### config.mk
export PLATFORM = ihp-sg13g2
export DESIGN_NAME = y_divider
export DESIGN_NICKNAME = d
export VERILOG_FILES = /design/src/rtl/y_div_pkg.sv /design/src/rtl/y_div_step.sv /design/src/rtl/y_divider.sv
export SDC_FILE = /design/constraint.sdc
export NUM_CORES = 1
export LEC_CHECK = 0
export ABC_AREA = 1
export CAP_MARGIN = 10
export CORE_MARGIN = 20
export CORE_UTILIZATION = 45
export DETAILED_ROUTE_END_ITERATION = 7
export DONT_BUFFER_PORTS = 1
export HOLD_SLACK_MARGIN = 0.03
export PLACE_DENSITY = 0.66
export SLEW_MARGIN = 10
export SYNTH_ARGS = -nofsm -noshare
export SYNTH_HDL_FRONTEND = slang
export SYNTH_SLANG_ARGS = --single-unit
### constraint.sdc
create_clock -name clk -period 7.7 [get_ports clk]
set_input_delay 1.54 -clock clk [delete_from_list [all_inputs] [get_ports clk]]
set_output_delay 1.54 -clock clk [all_outputs]
set_load 0.02 [all_outputs]
### src/rtl/y_div_pkg.sv
// Shared definitions for multi-cycle arithmetic blocks: FSM encodings,
// default operand width and a counter-sizing helper.
package y_div_pkg;

    localparam int DEFAULT_WIDTH = 32;

    typedef enum logic [1:0] {
        ST_IDLE = 2'd0,
        ST_RUN  = 2'd1,
        ST_DONE = 2'd2
    } div_state_e;

    // Bits needed to count 0..w-1; never narrower than one bit.
    function automatic int cnt_width(input int w);
        return (w > 1) ? $clog2(w) : 1;
    endfunction

endpackage

### src/rtl/y_div_step.sv
// One restoring division iteration: shift in a dividend bit, trial-subtract
// the divisor, keep the difference when it does not go negative.
module y_div_step
    import y_div_pkg::*;
#(
    parameter int WIDTH = DEFAULT_WIDTH
) (
    input  logic [WIDTH-1:0] rem_in,
    input  logic             bit_in,
    input  logic [WIDTH-1:0] divisor,
    output logic [WIDTH-1:0] rem_out,
    output logic             q_bit
);

    logic        [WIDTH:0] shifted;
    logic signed [WIDTH:0] diff;

    // rem_in < divisor always holds, so the true difference lies in
    // [-divisor, divisor-1] and fits a WIDTH+1 bit signed value exactly.
    always_comb begin
        shifted = {rem_in, bit_in};
        diff    = $signed(shifted - {1'b0, divisor});
        q_bit   = ~diff[WIDTH];
        rem_out = q_bit ? diff[WIDTH-1:0] : shifted[WIDTH-1:0];
    end

endmodule

### src/rtl/y_divider.sv
// Unsigned restoring divider, one quotient bit per clock, with valid/ready
// handshakes on both sides and a single-cycle path for a zero divisor.
module y_divider
    import y_div_pkg::*;
#(
    parameter int WIDTH = DEFAULT_WIDTH
) (
    input  logic             clk,
    input  logic             rst_n,
    input  logic             in_valid,
    output logic             in_ready,
    input  logic [WIDTH-1:0] dividend,
    input  logic [WIDTH-1:0] divisor,
    output logic             out_valid,
    input  logic             out_ready,
    output logic [WIDTH-1:0] quotient,
    output logic [WIDTH-1:0] remainder,
    output logic             div_by_zero
);

    localparam int              CNT_W    = cnt_width(WIDTH);
    localparam logic [CNT_W-1:0] LAST_CNT = CNT_W'(WIDTH - 1);

    div_state_e       state_q, state_d;
    logic [CNT_W-1:0] cnt_q, cnt_d;
    logic [WIDTH-1:0] dvd_q, dvd_d;
    logic [WIDTH-1:0] dvs_q, dvs_d;
    logic [WIDTH-1:0] rem_q, rem_d;
    logic [WIDTH-1:0] acc_q, acc_d;
    logic [WIDTH-1:0] quo_q, quo_d;
    logic [WIDTH-1:0] res_rem_q, res_rem_d;
    logic             dbz_q, dbz_d;

    logic [WIDTH-1:0] step_rem;
    logic             step_q_bit;
    logic [WIDTH-1:0] acc_next;

    y_div_step #(
        .WIDTH (WIDTH)
    ) u_step (
        .rem_in  (rem_q),
        .bit_in  (dvd_q[WIDTH-1]),
        .divisor (dvs_q),
        .rem_out (step_rem),
        .q_bit   (step_q_bit)
    );

    assign acc_next = (acc_q << 1) | WIDTH'(step_q_bit);

    always_comb begin
        state_d   = state_q;
        cnt_d     = cnt_q;
        dvd_d     = dvd_q;
        dvs_d     = dvs_q;
        rem_d     = rem_q;
        acc_d     = acc_q;
        quo_d     = quo_q;
        res_rem_d = res_rem_q;
        dbz_d     = dbz_q;
        in_ready  = 1'b0;
        out_valid = 1'b0;

        case (state_q)
            ST_IDLE: begin
                in_ready = 1'b1;
                if (in_valid) begin
                    dvd_d = dividend;
                    dvs_d = divisor;
                    if (divisor == '0) begin
                        state_d   = ST_DONE;
                        quo_d     = '1;
                        res_rem_d = dividend;
                        dbz_d     = 1'b1;
                    end else begin
                        state_d = ST_RUN;
                        rem_d   = '0;
                        acc_d   = '0;
                        cnt_d   = '0;
                    end
                end
            end
            ST_RUN: begin
                rem_d = step_rem;
                dvd_d = dvd_q << 1;
                acc_d = acc_next;
                if (cnt_q == LAST_CNT) begin
                    state_d   = ST_DONE;
                    quo_d     = acc_next;
                    res_rem_d = step_rem;
                    dbz_d     = 1'b0;
                end else begin
                    cnt_d = cnt_q + CNT_W'(1);
                end
            end
            ST_DONE: begin
                out_valid = 1'b1;
                // Return to IDLE only; a new accept waits for the next edge.
                if (out_ready) begin
                    state_d = ST_IDLE;
                end
            end
            default: state_d = ST_IDLE;
        endcase
    end

    always_ff @(posedge clk or negedge rst_n) begin
        if (!rst_n) begin
            state_q   <= ST_IDLE;
            cnt_q     <= '0;
            dvd_q     <= '0;
            dvs_q     <= '0;
            rem_q     <= '0;
            acc_q     <= '0;
            quo_q     <= '0;
            res_rem_q <= '0;
            dbz_q     <= 1'b0;
        end else begin
            state_q   <= state_d;
            cnt_q     <= cnt_d;
            dvd_q     <= dvd_d;
            dvs_q     <= dvs_d;
            rem_q     <= rem_d;
            acc_q     <= acc_d;
            quo_q     <= quo_d;
            res_rem_q <= res_rem_d;
            dbz_q     <= dbz_d;
        end
    end

    assign quotient    = quo_q;
    assign remainder   = res_rem_q;
    assign div_by_zero = dbz_q;

endmodule

After elaboration in Yosys (flattened, before gate mapping) --
Cells that the tools add are included.
Word-level totals: input port bits 68, register bits after elaboration 199
Cells by class: $add $sub $neg 2, bitwise gates (word level) 2, multiplexer cells 30, reductions and logical operators 9, equality and inequality tests 9
Operators with widths (count):
- $mux W32 | 10
- $pmux W32 S2 | 4
- $pmux W31 S2 | 1
- $sub A33 B32 Y33 | 1
- $logic_not A32 Y1 | 1
- $or A32 B1 Y32 | 1
- $mux W5 | 3
- $ne A2 B2 Y1 const B | 6
- $pmux W5 S2 | 1
- $mux W2 | 4
- $reduce_and A4 Y1 | 2
- $pmux W2 S3 | 1
- $reduce_and A3 Y1 | 2
- $add A5 B1 Y5 const B | 1
- $eq A5 B5 Y1 const B | 1
- $mux W1 | 5
- $reduce_and A2 Y1 | 2
- $eq A2 B1 Y1 const B | 1
- $eq A2 B2 Y1 const B | 1
- $logic_not A2 Y1 | 1
- $pmux W1 S2 | 1
- $reduce_bool A2 Y1 | 1
- $not A1 Y1 | 1

Logic depth before layout (Yosys ltp) --
Gate-level depths: netlist of run 1.
depth after elaboration 5, gate-level depth with buffers 39

Cells and area by module --
From an unflattened synthesis of run 1, not the netlist that was laid out.
Unflattened totals: cell total of the unflattened synthesis 1309, area, all modules 19379.2 µm²
By module, submodules not included:
- y_divider | cells an instance 957, instances 1, area an instance 16070.1 µm², seq. area each 9748.8 µm²
- y_div_step | cells an instance 352, instances 1, area an instance 3309.0 µm², seq. area each 0.0 µm²

Least setup slack after synthesis of run 1 --
No wires, ideal clock.
path type in2reg, from in divisor[27], to reg quo_q[14] (netlist: quotient[14]), stages 10, data required time 7.581 ns, setup time 0.119 ns, setup slack 4.809 ns, arrival time 2.772 ns, path buffers 3, cells stage by stage nor4_1 > nand4_1 > nor4_1 > nor2b_1 > nor2_1 > buf_1 > inv_1 > buf_1 > buf_1 > a21o_1
Between the ends: word-level cells in the longest chain between the ends 3
Ends and longest elaborated chain:
- start: declaration | RTL line y_divider.sv:13 | input logic [WIDTH-1:0] divisor,
- $logic_not A32 Y1 | RTL line y_divider.sv:69 | if (divisor == '0) begin
- $ne A2 B2 Y1 (no source line)
- $reduce_and A4 Y1 (no source line)
- end signal: assignment | RTL line y_divider.sv:124 | quo_q <= quo_d;
- end: declaration | RTL line y_divider.sv:30 | logic [WIDTH-1:0] quo_q, quo_d;
No other way between the ends. A chain may end at the register's enable or synchronous reset.

Worst setup path after layout of run 1 --
from in divisor[3], to reg res_rem_q[22] (netlist: remainder[22])
Between the ends: word-level cells in the longest chain between the ends 3
Ends and longest elaborated chain:
- $logic_not A32 Y1 | RTL line y_divider.sv:69
- $ne A2 B2 Y1 (no source line)
- $reduce_and A4 Y1 (no source line)
- end signal: assignment | RTL line y_divider.sv:125 | res_rem_q <= res_rem_d;
- end: declaration | RTL line y_divider.sv:31 | logic [WIDTH-1:0] res_rem_q, res_rem_d;
No other way between the ends.

==> results of run 1 <==
## area by class of cell
class / instances / share of cell area
clock inverter: 7 / 0.001892
sequential: 199 / 0.4841
inverter: 128 / 0.03487
multi-input combinational: 841 / 0.3774
timing repair buffer: 75 / 0.02703
clock buffer: 49 / 0.07469
## registers in the layout (all words and copies together) (netlist names)
register     count
dvd_q           32
dvs_q           32
quotient        32
rem_q           32
remainder       32
acc_q           31
cnt_q            5
state_q          2
div_by_zero      1
## worst max-delay path: cells and delay by family
family	cells	cell delay [ns]
buffers and inverters	4	0.83
AND/OR/NAND/NOR	8	1.86
## logic make-up after synthesis
logic type | after synthesis | synth area share
xor+xnor | 27 | 0.02106
compound gates | 241 | 0.1231
mux | 5 | 0.004874
simple gates | 568 | 0.2593
flops | 199 | 0.5238
buf+inv | 198 | 0.06794
## cell usage after synthesis
master    count  area (µm²)
o21ai_1     137        1243
buf_1        64       464.5
and3_1        1       12.70
nor2_1       86       624.2
inv_1       125       680.4
dfrbpq_1    199        9749
buf_2         3       27.22
nand3_1      90       816.5
nor2b_1      55       499.0
xnor2_1      21       304.8
a21oi_2       2       29.03
nor4_1        7       76.20
mux2_1        5       90.72
nor2_2        2       21.77
a22oi_1      16       173.6
xor2_1        6       87.09
nand2_2      50       544.3
and2_1        2       18.14
nor2b_2      29       368.3
a221oi_1      2       29.03
nand2_1     216        1568
nor3_1        1       9.072
a21oi_1      69       626.0
nand4_1       3       32.66
buf_8         3       70.76
inv_2         3       21.77
a21o_1       15       190.5
nand2b_1     26       235.9
## where the power goes
group	switching, W	internal [W]	total, W
sequential	0.000290	0.00197	0.00226
combinational	0.000726	0.000469	0.00119
clock	0.000321	0.000620	0.000942
## metrics by stage
stage	total power [W]	cells	cell area [µm²]	utilization	setup WS, ns
after floorplan	0.003144	1238	18610	-	4.809
after global placement	0.003440	1243	18600	0.4572	3.453
after detailed placement	0.003467	1243	18600	0.4572	3.270
after CTS	0.004419	1299	20140	0.4951	3.659
after global routing	0.004653	1299	20140	0.4951	3.350
final	0.004393	1299	20140	0.4951	3.725
## routing by layer
layer	track usage	routed length [µm]
Metal5	0	1
Metal4	0.001862	770
Metal3	0.1370	16900
Metal2	0.1922	18680
## worst paths after layout
path,start,endpoint,slack (ns),cells after the start
setup reg to reg,rem_q[0]$_DFFE_PN0P_,remainder[8]$_DFFE_PN0P_,3.96,39
max in group asynchronous,rst_n,dvs_q[12]$_DFFE_PN0P_,6.23,0
hold / removal,cnt_q[4]$_DFFE_PN0P_,cnt_q[4]$_DFFE_PN0P_,0.29,2
setup / recovery,divisor[3],remainder[22]$_DFFE_PN0P_,3.73,12
min in group asynchronous,rst_n,quotient[17]$_DFFE_PN0P_,1.31,0
hold reg to reg,cnt_q[4]$_DFFE_PN0P_,cnt_q[4]$_DFFE_PN0P_,0.29,2
==> reports/results.txt, run 1 <==
Status -> complete, but fails checks
Violated checks -> fanout limit
Pre-antenna DRT Iters -> 4
RSZ-0062 raised after global routing -> no
Worst skew pair latency -> 0.39 ns
Total CTS buffers -> 49
Register Area -> 0.009749 mm²
Fillers -> 2361
Via/cell ratio -> 6.172
Total Wirelength -> 36360 µm
Most common cell after layout, fill and taps aside -> nand2_1
Net count after synthesis -> 1306
Period utilization -> 0.5162
Core box area -> 0.04068 mm²
CP endpoint kind -> register
GRT overflow -> 0
Critical path, cell by cell -> nor4_1 > nand4_1 > nor4_1 > nor2b_1 > nor2_1 > inv_1 > buf_1 > buf_1 > buf_1 > nor2b_1 > nand3_1 > nor2b_2
ANT nets after route -> 0
Antenna Cells -> 0
Lkg Pwr -> 1397 nW
Global Route Usage Sum -> 0.08133
Critical-path top delay cell -> nor4_1
Critical path's largest stage delay -> 0.47 ns
Commonest non-fill, non-tap cells in the layout -> nand2_1, dfrbpq_1, o21ai_1
Hpwl dp -> 27460 µm
Critical Path Most Common Cell -> buf_1
CP Data Required Time -> 7.96 ns
CTS tree -> built
WP data arrival -> 4.24 ns
Die Ht -> 243.4 µm
Final min period -> 3.975 ns
Tap Count -> 0
Multi-input logic area -> 0.007601 mm²
CTS Hold Buffers Added -> 0
Global-route wire length before repair -> 55570 µm
Antenna violations before repair -> 0
Critical Path Source Type -> input port
Clk root buf -> buf_8
Rows -> 53
Final TNS setup -> 0 ns
Final #Nets -> 1362
Clock-pin transition on the worst setup and hold timing paths -> 0.03 ns
WHS -> 0.2921 ns
Port bufs -> 0
Fmax -> 251.6 MHz
Routed WL per cell -> 27.99 µm
Clock sinks -> 199
Largest net degree at the start of global routing -> 200
Setup CP Type -> input port to register
Final hold vios -> 0
Layout cell share with drive strength beyond 1 -> 0.1039
Starting Density -> 0.4576
Clock Tree Buf Depth -> 3
DR iter-0 viols -> 384
I/O pin count -> 135
Seq/Total Area, Yosys -> 0.5238
Die area -> 0.05923 mm²
Pwr per Cell Area -> 218.1 mW/mm²
Post-CTS sizing -> 0
YS warnings -> 1
H-tree depth -> 5
Cells after synthesis -> 1238
Final RePlAce weighted congestion -> 0.5011
Final Skew -> 0.02040 ns
Max-cap check violation count -> 0
Peak VDD IR -> 5.601 mV
Least-Margin Pin Slew -> 0.5487 ns
Routed via count -> 8017
Max Slew Vio Count -> 0
Crit Path Max Fanout -> 8
Synthesis-to-layout area growth -> 8.188%
Mean Syn Cell Area -> 15.04 µm²
Chip width -> 243.4 µm
Hold crit path type -> register to register
Post-CTS Setup Bufs -> 0
Endpoints failing setup -> 0
DRC viols -> 0
Cell area after synthesis -> 0.01861 mm²
Max-fanout violation count -> 1
Register bit total from synthesis -> 199
Slew HR -> 0.7812
Unique cell type count in the Yosys netlist -> 28
Vias in the first global route -> 8261
(Power assumes the default switching activity.)
==> run 2, diff against run 1 <==
--- a/config.mk
+++ b/config.mk
@@ -12,7 +12,7 @@
 export DETAILED_ROUTE_END_ITERATION = 7
 export DONT_BUFFER_PORTS = 1
 export HOLD_SLACK_MARGIN = 0.03
-export PLACE_DENSITY = 0.66
+export PLACE_DENSITY = 0.68
 export SLEW_MARGIN = 10
 export SYNTH_ARGS = -nofsm -noshare
 export SYNTH_HDL_FRONTEND = slang
==> constraint.sdc (replaced) <==
create_clock -name clk -period 3.3 [get_ports clk]
set_input_delay 0.66 -clock clk [delete_from_list [all_inputs] [get_ports clk]]
set_output_delay 0.66 -clock clk [all_outputs]
set_load 0.02 [all_outputs]
==> run 2 against run 1 <==
Compared with the run above:
- the flow still finishes with violations (fanout limit)
- combinational power rose to 2.6 times the previous value
- final area up 3.4%
- via count up 1.8%
- global-route usage about the same
- register-to-register slack worse by 3.8 ns
- largest cell class unchanged
- sequential share of layout area down 1.6 points
- die area unchanged
- non-clock buffer count up 44
- highest routed layer unchanged
- clock power up 130%
- sequential power up 130%
- core utilization up 1.7 points
- clock-buffer cell count unchanged
==> reports/results.txt, run 2 (synthesized netlist as in run 1, its figures left out) <==
Port bufs -> 0
Least-Margin Pin Slew -> 0.3580 ns
Max-cap check violation count -> 0
Routed via count -> 8160
Synthesis-to-layout area growth -> 11.91%
Final TNS setup -> 0 ns
Global Route Usage Sum -> 0.08163
Final Skew -> 0.006112 ns
Placed cell areas -> 0.01871 mm²
Die Ht -> 243.4 µm
I/O pin count -> 135
Vias in the first global route -> 8272
Final hold vios -> 0
WP data arrival -> 3.43 ns
Critical Path Most Common Cell -> nand2_2
Antenna Cells -> 0
Setup CP Type -> register to register
Clock sinks -> 199
Critical Path Source Type -> register
Clock-pin transition on the worst setup and hold timing paths -> 0.03 ns
Clock Tree Buf Depth -> 3
H-tree depth -> 5
Reg-to-Reg Start -> rem_q[0]$_DFFE_PN0P_
Via/cell ratio -> 6.076
Hpwl dp -> 27350 µm
Die area -> 0.05923 mm²
DR iter-0 viols -> 461
Fillers -> 2302
Routed wl Metal4 -> 826 µm
Routed WL per cell -> 27.34 µm
Pre-antenna DRT Iters -> 4
Final min period -> 3.174 ns
Max Slew Vio Count -> 0
Violated checks -> fanout limit
CP Data Required Time -> 3.55 ns
Pwr per Cell Area -> 504.7 mW/mm²
Total Wirelength -> 36710 µm
Antenna violations before repair -> 0
CTS Hold Buffers Added -> 0
Overall power -> 0.01051 W
Crit Path Max Fanout -> 7
Metal2 wire length -> 19010 µm
Min-Delay Startpoint -> cnt_q[4]$_DFFE_PN0P_
Final RePlAce weighted congestion -> 0.4976
Global-route wire length before repair -> 55700 µm
CTS tree -> built
GRT overflow -> 0
Hold crit path type -> register to register
Slew HR -> 0.8572
Fmax -> 315.1 MHz
Rows -> 53
Largest net degree at the start of global routing -> 200
Starting Density -> 0.4576
Endpoints failing setup -> 0
Most common cell after layout, fill and taps aside -> dfrbpq_1
Commonest non-fill, non-tap cells in the layout -> dfrbpq_1, nand2_1, o21ai_1
Final #Nets -> 1406
Critical path's largest stage delay -> 0.19 ns
Layout cell share with drive strength beyond 1 -> 0.1325
Multi-input logic area -> 0.007688 mm²
Chip width -> 243.4 µm
Total CTS buffers -> 49
DRC viols -> 0
CP endpoint kind -> register
Routed length on Metal3 -> 16880 µm
Lkg Pwr -> 1370 nW
Clk root buf -> buf_8
Peak VDD IR -> 7.842 mV
RSZ-0062 raised after global routing -> yes
ANT nets after route -> 0
Period utilization -> 0.9617
Worst skew pair latency -> 0.37 ns
Register Area -> 0.009754 mm²
Status -> complete, but fails checks
Crit path from -> rem_q[0]$_DFFE_PN0P_
Critical-path top delay cell -> dfrbpq_2
Tap Count -> 0
Fin area -> 0.02083 mm²
Core box area -> 0.04068 mm²
Max-fanout violation count -> 1
## run 2: power by group
group,switching [W],internal [W]
clock network,0.000741,0.00145
registers,0.000669,0.00459
logic,0.00180,0.00127
total,0.00321,0.00730
## run 2: through the flow
stage | utilization | std cells | worst slack [ns] | hold WS (ns)
after CTS | 0.4978 | 1303 | 0.003124 | 0.2838
final | 0.5121 | 1343 | 0.1265 | 0.2822
after global placement | 0.4599 | 1247 | 0.08286 | 0.2718
after floorplan | - | 1238 | 0.4577 | 0.2623
after detailed placement | 0.4599 | 1247 | 0.01423 | 0.2757
after global routing | 0.5121 | 1343 | -0.1893 | 0.2970
## run 2: repair_timing
| item | CTS | global route |
|---|---|---|
| resized for setup | 0 | 46 |
| endpoints found under the setup margin | 0 | 66 |
| endpoints found under the hold margin | 0 | 0 |
| setup buffers | 0 | 41 |
## run 2: final timing paths
| kind | slack [ns] | cells past startpoint | end |
|---|---|---|---|
| max | 0.13 | 39 | remainder[5]$_DFFE_PN0P_ |
| min | 0.28 | 2 | cnt_q[4]$_DFFE_PN0P_ |
| max reg2reg | 0.13 | 39 | remainder[5]$_DFFE_PN0P_ |
| min reg2reg | 0.28 | 2 | cnt_q[4]$_DFFE_PN0P_ |
| max in group asynchronous | 2.64 | 0 | dvs_q[24]$_DFFE_PN0P_ |
| min in group asynchronous | 0.44 | 0 | quotient[21]$_DFFE_PN0P_ |
## run 2: worst max-delay path, delay by kind of cell (launching register included)
family | cells | cell delay, ns
AO/OA/AOI/OAI | 1 | 0.07
buffers and inverters | 3 | 0.26
flip-flops | 1 | 0.19
AND/OR/NAND/NOR | 35 | 2.51
## run 2: per-layer routing
layer / GRT usage / up-vias / part of all wire
Metal1: - / 4340 / -
Metal2: 0.1930 / 3715 / 0.52
Metal3: 0.1388 / 103 / 0.46
Metal4: 0 / 2 / 0.022
Metal5: 0 / - / 0.000027
## run 2: area by class of cell
| type | instances | share of cell area |
|---|---|---|
| flip-flops and latches | 199 | 0.4683 |
| multi-input cells | 841 | 0.3690 |
| clock buffers | 49 | 0.07221 |
| inverters | 128 | 0.03371 |
| repair buffers | 119 | 0.05496 |
| clock inverters | 7 | 0.001829 |
==> run 3, diff against run 2 <==
--- a/config.mk
+++ b/config.mk
@@ -12,7 +12,7 @@
 export DETAILED_ROUTE_END_ITERATION = 7
 export DONT_BUFFER_PORTS = 1
 export HOLD_SLACK_MARGIN = 0.03
-export PLACE_DENSITY = 0.68
+export PLACE_DENSITY_LB_ADDON = 0.15
 export SLEW_MARGIN = 10
 export SYNTH_ARGS = -nofsm -noshare
 export SYNTH_HDL_FRONTEND = slang
==> constraint.sdc (replaced) <==
create_clock -name clk -period 3.8 [get_ports clk]
set_input_delay 0.76 -clock clk [delete_from_list [all_inputs] [get_ports clk]]
set_output_delay 0.76 -clock clk [all_outputs]
set_load 0.02 [all_outputs]
==> run 3 against run 2 <==
Compared with the run above:
- final area is 3.1% lower
- highest routed layer is now Metal4
- critical path depth stayed put
- register-to-register slack better by 0.26 ns
- maximum frequency is 6.9% lower
- the run still ends with fanout limit unresolved
==> reports/results.txt, run 3 (synthesized netlist as in run 1, its figures left out) <==
Final min period -> 3.410 ns
Commonest non-fill, non-tap cells in the layout -> nand2_1, dfrbpq_1, o21ai_1
Starting Density -> 0.4576
Post-CTS Setup Bufs -> 0
Critical-path top delay cell -> dfrbpq_1
Layout cell share with drive strength beyond 1 -> 0.1099
Largest net degree at the start of global routing -> 200
Global-route wire length before repair -> 56450 µm
CTS tree -> built
Clk root buf -> buf_8
Synthesis-to-layout area growth -> 8.481%
Worst skew pair latency -> 0.38 ns
Reg-to-reg setup timing slack -> 0.39 ns
Chip width -> 243.4 µm
Overall power -> 0.008943 W
Fmax -> 293.3 MHz
Hpwl dp -> 27330 µm
CP endpoint kind -> register
Peak VDD IR -> 5.851 mV
Count of buffer and inverter cells on the critical path -> 3
Critical Path Source Type -> register
Hold crit path type -> register to register
Max-fanout violation count -> 1
Clock sinks -> 199
H-tree depth -> 5
WP data arrival -> 3.66 ns
Least-Margin Pin Slew -> 0.5710 ns
Clock-pin transition on the worst setup and hold timing paths -> 0.03 ns
Routed via count -> 7928
Total CTS buffers -> 49
CTS Hold Buffers Added -> 0
Final TNS setup -> 0 ns
Via/cell ratio -> 6.094
R2R depth -> 39
Port bufs -> 0
Crit Path Max Fanout -> 7
Final hold vios -> 0
WHS -> 0.2815 ns
Antenna Cells -> 0
Antenna violations before repair -> 0
Total Wirelength -> 36540 µm
Fin area -> 0.02019 mm²
Violated checks -> fanout limit
Fin util -> 0.4964
GRT overflow -> 0
Status -> complete, but fails checks
Placed cell areas -> 0.01865 mm²
Die Ht -> 243.4 µm
CP Data Required Time -> 4.06 ns
Clock Tree Buf Depth -> 3
Pwr per Cell Area -> 442.9 mW/mm²
Most common cell after layout, fill and taps aside -> nand2_1
Pre-antenna DRT Iters -> 4
Final #Nets -> 1364
Endpoints failing setup -> 0
DR iter-0 viols -> 325
Final RePlAce weighted congestion -> 0.5010
Core box area -> 0.04068 mm²
Lkg Pwr -> 1386 nW
Critical path's largest stage delay -> 0.20 ns
Max Slew Vio Count -> 0
I/O pin count -> 135
Tap Count -> 0
Hold Path Depth -> 2
Global Route Usage Sum -> 0.08238
Rows -> 53
DRC viols -> 0
ANT nets after route -> 0
Max-cap check violation count -> 0
Slew HR -> 0.7723
Crit path depth -> 39
Vias in the first global route -> 8431
Setup CP Type -> register to register
CP delay by family, top -> simple AND/OR/NAND/NOR gates
RSZ-0062 raised after global routing -> no
Critical Path Most Common Cell -> nand2_2
Period utilization -> 0.8973
Die area -> 0.05923 mm²
Final Skew -> 0.006244 ns
Routed WL per cell -> 28.09 µm
[run 3: stage by stage]
stage / std cells / setup WS, ns
2_1_floorplan: 1238 / 0.9577
3_3_place_gp: 1245 / 0.4296
3_5_place_dp: 1245 / 0.2872
4_1_cts: 1301 / 0.2619
5_1_grt: 1301 / 0.01150
6_report: 1301 / 0.3904
[run 3: per-layer routing]
layer | share of wire | vias up | wire length, µm | GRT usage
Metal1 | - | 4253 | - | -
Metal2 | 0.51 | 3600 | 18560 | 0.1899
Metal3 | 0.48 | 75 | 17660 | 0.1440
Metal5 | 0 | - | 0 | 0
Metal4 | 0.0086 | 0 | 315 | 0
[run 3: final timing paths]
path | startpoint | end
worst min-delay path | cnt_q[4]$_DFFE_PN0P_ | cnt_q[4]$_DFFE_PN0P_
worst max-delay path | rem_q[0]$_DFFE_PN0P_ | remainder[12]$_DFFE_PN0P_
max in group asynchronous | rst_n | remainder[13]$_DFFE_PN0P_
worst min register to register | cnt_q[4]$_DFFE_PN0P_ | cnt_q[4]$_DFFE_PN0P_
min in group asynchronous | rst_n | quotient[14]$_DFFE_PN0P_
worst max register to register | rem_q[0]$_DFFE_PN0P_ | remainder[12]$_DFFE_PN0P_
[run 3: layout make-up]
cell class              count  area [µm²]
flip-flops and latches    199        9749
clock buffers              49        1504
clock inverters             7       38.10
inverters                 128       702.2
fillers                  2395       20480
multi-input cells         841        7601
repair buffers             77       598.8
[run 3: tightest hold or removal path, delay by kind of cell, from the launching register on]
| kind | cells | cell delay, ns |
|---|---|---|
| DFF | 1 | 0.18 |
| AOI/OAI and AO/OA | 1 | 0.04 |
| and+or+nand+nor | 1 | 0.03 |
[run 3: timing repair]
action | CTS | global route
resized for setup | 0 | 2
setup endpoints to repair | 0 | 14
endpoints found under the hold margin | 0 | 0
[run 3: power by group]
group / switching [W] / internal, W
sequential: 0.000569 / 0.00398
combinational: 0.00151 / 0.000975
clock: 0.000650 / 0.00126
total: 0.00273 / 0.00622
